## config.mk

```make
export PLATFORM = ihp-sg13g2
export DESIGN_NAME = stream_demux
export DESIGN_NICKNAME = d
export VERILOG_FILES = /design/src/rtl/demux_pkg.sv /design/src/rtl/demux_chan_fifo.sv /design/src/rtl/stream_demux.sv
export SDC_FILE = /design/constraint.sdc
export NUM_CORES = 1
export LEC_CHECK = 0
export ABC_AREA = 1
export BUFFER_PORTS_ARGS = -buffer_cell sg13g2_buf_2
export CORE_ASPECT_RATIO = 1.2
export CORE_MARGIN = 25
export CORE_UTILIZATION = 52
export CTS_BUF_LIST = sg13g2_buf_8
export DETAILED_ROUTE_END_ITERATION = 6
export GPL_ROUTABILITY_DRIVEN = 0
export PLACE_DENSITY = 0.85
export SLEW_MARGIN = 25
export SYNTH_ARGS = -nofsm -noshare
export SYNTH_HDL_FRONTEND = slang
export SYNTH_SLANG_ARGS = --single-unit
```

## constraint.sdc

```tcl
create_clock -name clk_i -period 3 [get_ports clk_i]
set_input_delay 0.15 -clock clk_i [delete_from_list [all_inputs] [get_ports clk_i]]
set_output_delay 0.15 -clock clk_i [all_outputs]
set_load 0.01 [all_outputs]
```

## src/rtl/demux_pkg.sv

```systemverilog
// Shared definitions for the buffered stream demultiplexer.
// Optional feature macro: DEMUX_DROP_CNT_EN (saturating drop counter).
package demux_pkg;

  // Width of the saturating drop counter.
  localparam int DROP_CNT_W = 16;

  // Occupancy counter width: one extra bit so that "full" (count == DEPTH) is representable.
  function automatic int fifo_cnt_w(input int depth);
    return $clog2(depth) + 1;
  endfunction

  // A select is routable only when it names an existing channel.
  function automatic logic is_valid_sel(input int sel, input int nb);
    return sel < nb;
  endfunction

endpackage

```

## src/rtl/demux_chan_fifo.sv

```systemverilog
// One channel buffer: small FIFO with push/full and pop/empty/head.
// The head is zeroed while empty so consumers never see stale data.
module demux_chan_fifo
  import demux_pkg::*;
#(
  parameter int DATA_W = 32,
  parameter int DEPTH  = 2
) (
  input  logic              clk,
  input  logic              rst_n,
  input  logic              push,
  input  logic [DATA_W-1:0] push_data,
  output logic              full,
  input  logic              pop,
  output logic              empty,
  output logic [DATA_W-1:0] head
);

  localparam int PTR_W = $clog2(DEPTH);
  localparam int CNT_W = fifo_cnt_w(DEPTH);

  typedef logic [CNT_W-1:0] fifo_cnt_t;

  logic [DATA_W-1:0] mem [DEPTH];
  logic [PTR_W-1:0]  wr_ptr_reg;
  logic [PTR_W-1:0]  rd_ptr_reg;
  fifo_cnt_t         count_reg;
  logic              push_ok;
  logic              pop_ok;

  assign full    = (count_reg == fifo_cnt_t'(DEPTH));
  assign empty   = (count_reg == '0);
  assign push_ok = push && !full;
  assign pop_ok  = pop && !empty;
  assign head    = empty ? '0 : mem[rd_ptr_reg];

  // Pointer and occupancy bookkeeping; pointers wrap naturally since DEPTH is a power of two.
  always_ff @(posedge clk or negedge rst_n) begin
    if (!rst_n) begin
      wr_ptr_reg <= '0;
      rd_ptr_reg <= '0;
      count_reg  <= '0;
    end else begin
      if (push_ok) wr_ptr_reg <= wr_ptr_reg + PTR_W'(1);
      if (pop_ok)  rd_ptr_reg <= rd_ptr_reg + PTR_W'(1);
      case ({push_ok, pop_ok})
        2'b10:   count_reg <= count_reg + fifo_cnt_t'(1);
        2'b01:   count_reg <= count_reg - fifo_cnt_t'(1);
        default: count_reg <= count_reg;
      endcase
    end
  end

  // Payload storage; contents need no reset because the head is masked while empty.
  always_ff @(posedge clk) begin
    if (push_ok) mem[wr_ptr_reg] <= push_data;
  end

endmodule

```

## src/rtl/stream_demux.sv

```systemverilog
// Buffered 1-to-N stream demultiplexer: select decode, ready mux and drop logic,
// with one demux_chan_fifo per channel so stalled consumers do not block each other.
// Optional feature macro: DEMUX_DROP_CNT_EN adds the saturating drop_cnt_o output.
module stream_demux
  import demux_pkg::*;
#(
  parameter  int NB_CHANNELS = 4,
  parameter  int DATA_W      = 32,
  parameter  int DEPTH       = 2,
  localparam int SEL_W       = $clog2(NB_CHANNELS)
) (
  input  logic                               clk_i,
  input  logic                               rst_n_i,
  input  logic                               in_valid_i,
  output logic                               in_ready_o,
  input  logic [DATA_W-1:0]                  in_data_i,
  input  logic [SEL_W-1:0]                   in_sel_i,
  output logic [NB_CHANNELS-1:0]             out_valid_o,
  input  logic [NB_CHANNELS-1:0]             out_ready_i,
  output logic [NB_CHANNELS-1:0][DATA_W-1:0] out_data_o,
  output logic                               drop_o
`ifdef DEMUX_DROP_CNT_EN
  ,
  output logic [DROP_CNT_W-1:0]              drop_cnt_o
`endif
);

  logic [NB_CHANNELS-1:0] sel_hit;
  logic [NB_CHANNELS-1:0] push_vec;
  logic [NB_CHANNELS-1:0] full_vec;
  logic [NB_CHANNELS-1:0] empty_vec;
  logic                   sel_ok;
  logic                   accept;
  logic                   drop_next;
  logic                   drop_reg;

  // Out-of-range selects are always accepted (and discarded); otherwise ready depends only
  // on the target channel's occupancy, never on out_ready_i.
  assign sel_ok     = is_valid_sel(int'(in_sel_i), NB_CHANNELS);
  assign in_ready_o = sel_ok ? !(|(sel_hit & full_vec)) : 1'b1;
  assign accept     = in_valid_i && in_ready_o;
  assign drop_next  = accept && !sel_ok;

  genvar gi;
  generate
    for (gi = 0; gi < NB_CHANNELS; gi++) begin : g_chan
      assign sel_hit[gi]  = (in_sel_i == SEL_W'(gi));
      assign push_vec[gi] = accept && sel_hit[gi];

      demux_chan_fifo #(
        .DATA_W (DATA_W),
        .DEPTH  (DEPTH)
      ) u_fifo (
        .clk       (clk_i),
        .rst_n     (rst_n_i),
        .push      (push_vec[gi]),
        .push_data (in_data_i),
        .full      (full_vec[gi]),
        .pop       (out_ready_i[gi]),
        .empty     (empty_vec[gi]),
        .head      (out_data_o[gi])
      );

      assign out_valid_o[gi] = !empty_vec[gi];
    end
  endgenerate

  // One-cycle drop pulse, registered one cycle after the discarded accept.
  always_ff @(posedge clk_i or negedge rst_n_i) begin
    if (!rst_n_i) drop_reg <= 1'b0;
    else          drop_reg <= drop_next;
  end

  assign drop_o = drop_reg;

`ifdef DEMUX_DROP_CNT_EN
  logic [DROP_CNT_W-1:0] drop_cnt_reg;

  // Saturating count of discarded transactions, cleared only by reset.
  always_ff @(posedge clk_i or negedge rst_n_i) begin
    if (!rst_n_i)                            drop_cnt_reg <= '0;
    else if (drop_next && drop_cnt_reg != '1) drop_cnt_reg <= drop_cnt_reg + DROP_CNT_W'(1);
  end

  assign drop_cnt_o = drop_cnt_reg;
`endif

endmodule

```

==> metrics, run 1 <==
MaxCap Viol Count 0; via count 11100; Critical Path, Cell by Cell inv_4 -> nor2_1 -> nand2_1 -> nand2_1 -> nor2_2 -> nand3_1 -> nor2b_2 -> buf_1 -> buf_1 -> nand2_2 -> o21ai_1; drt drc 0; Post-Syn Area 0.0262 mm2; Post-DP HPWL 40.6 mm; hold_buf cts 0; CTS sink count 272; Crit path max-delay family simple AND/OR/NAND/NOR gates; crit path capture type flop; clk root buf buf_8; period utilization 66.8%; CTS H-tree depth 3; Final Slew Violations 0; Synth warnings 1; synthesized area per cell 16.8 um2; post-layout minimum cycle time 2000 ps; # diodes 0; register area share after synthesis 50.9%; Buf+Inv Stages, Crit Path 3; Final Core Density 59.2%; Rel. slew slack 83.9%; IO Pins 175; Core Rows 64; setup slack after layout 995 ps; die area 0.0753 mm2; Min Hold Slack 44.6 ps; #FFs+latches synth 272; number of routed nets with antenna violations 0; Max Clock Skew 10.9 ps; Worst Setup Path Type flop to flop; max reg flops 256; area of the core 0.0494 mm2; die height 296 um; Worst EP required 3150 ps; DR WL/cell 24.8 um; Syn Inst Count 1553; post-synth cell types 28; Routed WL 50.4 mm; layout cell share with drive strength beyond 1 23.0%; Fin Setup TNS 0 ps; DR vias/cell 5.47; vias in the first global route 11200; worst slack, placed 1040 ps; actual slew at the worst max-slew pin 405 ps; Crit path largest cell delay 380 ps; maximum VDD drop 0.0129 V; Port-buffer cells 173; Initial Utilization 53.0%; largest buffer count on any clock path 3; Gates resized, CTS repair 0; max-fanout violation count 0; ys flop type dfrbpq_1; setup bufs post-CTS 0; first-pass GRT wire length 77.6 mm; die width 255 um; initial antenna violation count 0; WP data arrival 2150 ps; largest net degree at the start of global routing 9; Clock Latency Late Sink 290 ps; RSZ-0062 raised after global routing false; n_taps 0; grt total ovfl 0; clock transition at the registers of the reported paths 30 ps; Synth-to-Final Area Change 11.6%; CTS Buf Count 43; fmax 0.499 GHz; Total Nets Final 2071; Final setup violation count 0; initial drt markers 566; overall routing resource usage 8.69%; CP max stage cell nand3_1; drt first pass iters 5; Hold Path Class primary input to async pin; outcome finished, final reports clean; largest fanout on the critical path 8; Fin. Hold Viols 0; Worst setup SP type flop; Pleak 1410 nW; CTS tree built; pwr/cell area 504 mW/mm2
## area by class of cell
cell class | count | area, um2
Fill cell | 2604 | 20100
Sequential cell | 272 | 13300
Multi-Input combinational cell | 858 | 8670
Timing Repair Buffer | 325 | 2670
Tie cell | 257 | 1870
Inverter | 273 | 1520
Clock buffer | 49 | 1160
## where the power goes
group	switching, W	internal, W
Clock	0.000912	0.00120
Combinational	0.00285	0.00193
Sequential	0.000493	0.00733
Total	0.00425	0.0105
## routing by layer
layer | GRT usage, % | wire length [um] | vias up
Metal1 | - | - | 5920
Metal2 | 23.9 | 29300 | 4963
Metal3 | 12.0 | 19600 | 250
Metal4 | 0.0965 | 1540 | 2
Metal5 | 0 | 13 | -
## logic make-up (layout without fill, tap and decap cells)
kind of cell    Yosys count  in the layout  share of synthesized area [%]
buf+inv                 421            647                           15.9
simple gates            456            456                           16.2
compound gates          386            386                           16.0
flops                   272            272                           50.9
xor+xnor                 16             16                          0.888
other cells               2            257                         0.0555
## Yosys cell counts (2+ instances only)
cell      instances  share of area [%]
buf_4             5               0.28
nand2_2         227                9.4
nor2b_1           5               0.17
buf_2            29                1.0
and3_1            2              0.097
buf_1            57                1.6
a221oi_1        128                7.1
xnor2_1          13               0.72
nand4_1           3               0.12
inv_2             2              0.055
nor2b_2           4               0.19
nor2_1          145                4.0
inv_1           267                5.6
inv_4             3               0.12
o21ai_1         256                8.9
buf_8            32                2.9
nor2_2            8               0.33
dfrbpq_1        272                 51
nand3_1          10               0.35
buf_16           25                4.3
xor2_1            3               0.17
nand2_1          50                1.4
a21oi_1           2              0.069
## cell usage in the layout (no fill, tap or decap), drive strengths merged
cell type,instances
o21ai,256
nand4,3
tielo,1
a21oi,2
xor2,3
nand2,277
nand3,10
nor3,1
buf,374
inv,273
xnor2,13
nor2,153
a221oi,128
and3,2
dfrbpq,272
nand2b,1
tiehi,256
nor2b,9
## through the flow
stage,instances,area [um2],power [W]
2_1_floorplan,1808,28000,0.0108
5_1_grt,2034,29200,0.0156
3_5_place_dp,1985,28000,0.0127
3_3_place_gp,1985,28000,0.0125
4_1_cts,2034,29200,0.0148
6_report,2034,29200,0.0147
## worst register-to-register path: cells and delay by family (launching register included)
kind            cells  stage delay [ps]
compound gates      1               50
buf+inv             3              550
flops               1              220
simple gates        7             1040
## worst paths after layout
check,from,endpoint,slack [ps],depth (start not counted)
setup reg to reg,g_chan[3].u_fifo.count_reg[1],g_chan[3].u_fifo.mem[1][5],1000,11
max in group asynchronous,rst_n_i,g_chan[3].u_fifo.count_reg[0],2350,3
setup / recovery,g_chan[3].u_fifo.count_reg[1],g_chan[3].u_fifo.mem[1][5],1000,11
hold / removal,rst_n_i,g_chan[2].u_fifo.rd_ptr_reg,40,1
hold reg to reg,g_chan[1].u_fifo.mem[0][23],g_chan[1].u_fifo.mem[0][23],300,2
min in group clk_i,out_ready_i[2],g_chan[2].u_fifo.count_reg[1],110,3
Power figures use the tool's default switching activity.
==> inputs of run 2 (changes only) <==
- clock period: 3 -> 2.1 ns (I/O delays scaled with it)
==> run 2 against run 1 <==
Global-route usage increased by 0.069 points. Power increased by 43%. Hold slack improved by 36 ps. Flip-flop and latch count unchanged. Routed wire length increased by 2.6%. Non-clock buffer count increased by 27. Combinational power increased by 45%.
==> metrics, run 2 (synthesis results as in run 1) <==
outcome finished, final reports clean (unchanged); drt first pass iters 5 (unchanged); area of the core 0.0494 mm2 (unchanged); die height 296 um (unchanged); Worst EP required 2240 ps (was 3150 ps); Rel. slew slack 84.0% (was 83.9%); setup bufs post-CTS 0 (unchanged); layout cell share with drive strength beyond 1 23.4% (was 23.0%); Hold Path Class primary input to flop (was primary input to async pin); DR vias/cell 5.51 (was 5.47); Routed WL 51.7 mm (was 50.4 mm); die area 0.0753 mm2 (unchanged); Fin. Hold Viols 0 (unchanged); initial antenna violation count 0 (unchanged); max-fanout violation count 0 (unchanged); overall routing resource usage 8.76% (was 8.69%); Max Clock Skew 8.55 ps (was 10.9 ps); Tot Pwr 0.0211 W (was 0.0147 W); Pleak 1390 nW (was 1410 nW); largest fanout on the critical path 8 (unchanged); Clock Latency Late Sink 280 ps (was 290 ps); MaxCap Viol Count 0 (unchanged); drt drc 0 (unchanged); largest net degree at the start of global routing 9 (unchanged); # diodes 0 (unchanged); CTS H-tree depth 3 (unchanged); CTS tree built (unchanged); RSZ-0062 raised after global routing false (unchanged); Fin Setup TNS 0 ps (unchanged); first-pass GRT wire length 77.7 mm (was 77.6 mm); Post-DP HPWL 41.2 mm (was 40.6 mm); max reg flops 256 (unchanged); period utilization 90.9% (was 66.8%); vias in the first global route 11200 (about the same); die width 255 um (unchanged); WP data arrival 2050 ps (was 2150 ps); busiest grt layer Metal2 (unchanged); post-layout minimum cycle time 1910 ps (was 2000 ps); crit path capture type flop (unchanged); Worst setup SP type flop (unchanged); most frequent cells in the layout 272 x dfrbpq_1, 267 x inv_1, 256 x o21ai_1, 256 x tiehi, 227 x nand2_2 (unchanged); CTS Buf Count 43 (unchanged); Initial Utilization 53.0% (unchanged); pwr/cell area 716 mW/mm2 (was 504 mW/mm2); fmax 0.524 GHz (was 0.499 GHz); DR WL/cell 25.1 um (was 24.8 um); Core Rows 64 (unchanged); number of routed nets with antenna violations 0 (unchanged); actual slew at the worst max-slew pin 402 ps (was 405 ps); commonest non-fill, non-tap cell in the layout dfrbpq_1 (unchanged); clock transition at the registers of the reported paths 30 ps (about the same); Final Slew Violations 0 (unchanged); initial drt markers 677 (was 566); Final setup violation count 0 (unchanged); CTS sink count 272 (unchanged); Global Route Metal3 Usage 12.5% (was 12.0%); Gates resized, CTS repair 0 (unchanged); via count 11300 (was 11100); hold_buf cts 0 (unchanged); IO Pins 175 (unchanged); GRT Metal4 Usage 0.335% (was 0.0965%); grt total ovfl 0 (unchanged); Metal2 Usage GRT 23.4% (was 23.9%); Total Nets Final 2098 (was 2071); clk root buf buf_8 (unchanged); Port-buffer cells 173 (unchanged); maximum VDD drop 0.0165 V (was 0.0129 V); n_taps 0 (unchanged); Synth-to-Final Area Change 12.6% (was 11.6%); Worst Setup Path Type flop to flop (unchanged); largest buffer count on any clock path 3 (unchanged)
run 2: path summary, 6_finish.rpt:
check | end | slack, ps | cells after the start | from
setup reg to reg | g_chan[3].u_fifo.mem[0][5] | 190 | 11 | g_chan[1].u_fifo.count_reg[1]
hold / removal | g_chan[3].u_fifo.mem[0][31] | 80 | 3 | in_data_i[31]
setup / recovery | g_chan[3].u_fifo.mem[0][5] | 190 | 11 | g_chan[1].u_fifo.count_reg[1]
max in group asynchronous | g_chan[3].u_fifo.count_reg[1] | 1370 | 3 | rst_n_i
hold reg to reg | g_chan[0].u_fifo.mem[0][6] | 300 | 2 | g_chan[0].u_fifo.mem[0][6]
min in group asynchronous | g_chan[0].u_fifo.count_reg[1] | 400 | 2 | rst_n_i
run 2: per-stage QoR:
stage / instances / hold slack (ps) / instance area [um2] / utilization, % / worst slack (ps)
after floorplan: 1808 / 202 / 28000 / - / 931
after global placement: 2011 / 287 / 28300 / 57.3 / 308
after detailed placement: 2011 / 289 / 28300 / 57.3 / 227
after CTS: 2060 / 14.7 / 29500 / 59.7 / 215
after global routing: 2061 / 60.5 / 29500 / 59.7 / 67.1
final: 2061 / 80.7 / 29500 / 59.7 / 191
run 2: power breakdown:
part	internal (W)	switching (W)	total, W
sequential	0.0105	0.000695	0.0112
clock	0.00172	0.00130	0.00302
combinational	0.00280	0.00414	0.00693
run 2: routing by layer:
layer / vias up / routed length (um)
Metal5: - / 0
Metal4: 0 / 1800
Metal3: 251 / 20600
Metal2: 5120 / 29300
Metal1: 5975 / -
run 2: cell type report:
class,instances,area [um2]
multi-input combinational,858,8670
clock buffer,49,1160
fill,2609,19900
tie,257,1870
sequential,272,13300
inverter,273,1520
timing repair buffer,352,2940
run 2: critical path, cell delays in order (launching register included):
cell and delay [ps]:
dfrbpq_1 220, inv_4 50, nor2_1 60, nand2_1 50
nand2_1 70, nor2_2 130, nand3_1 380, nor2_2 280
buf_1 210, buf_1 220, nand2_2 70, o21ai_1 40
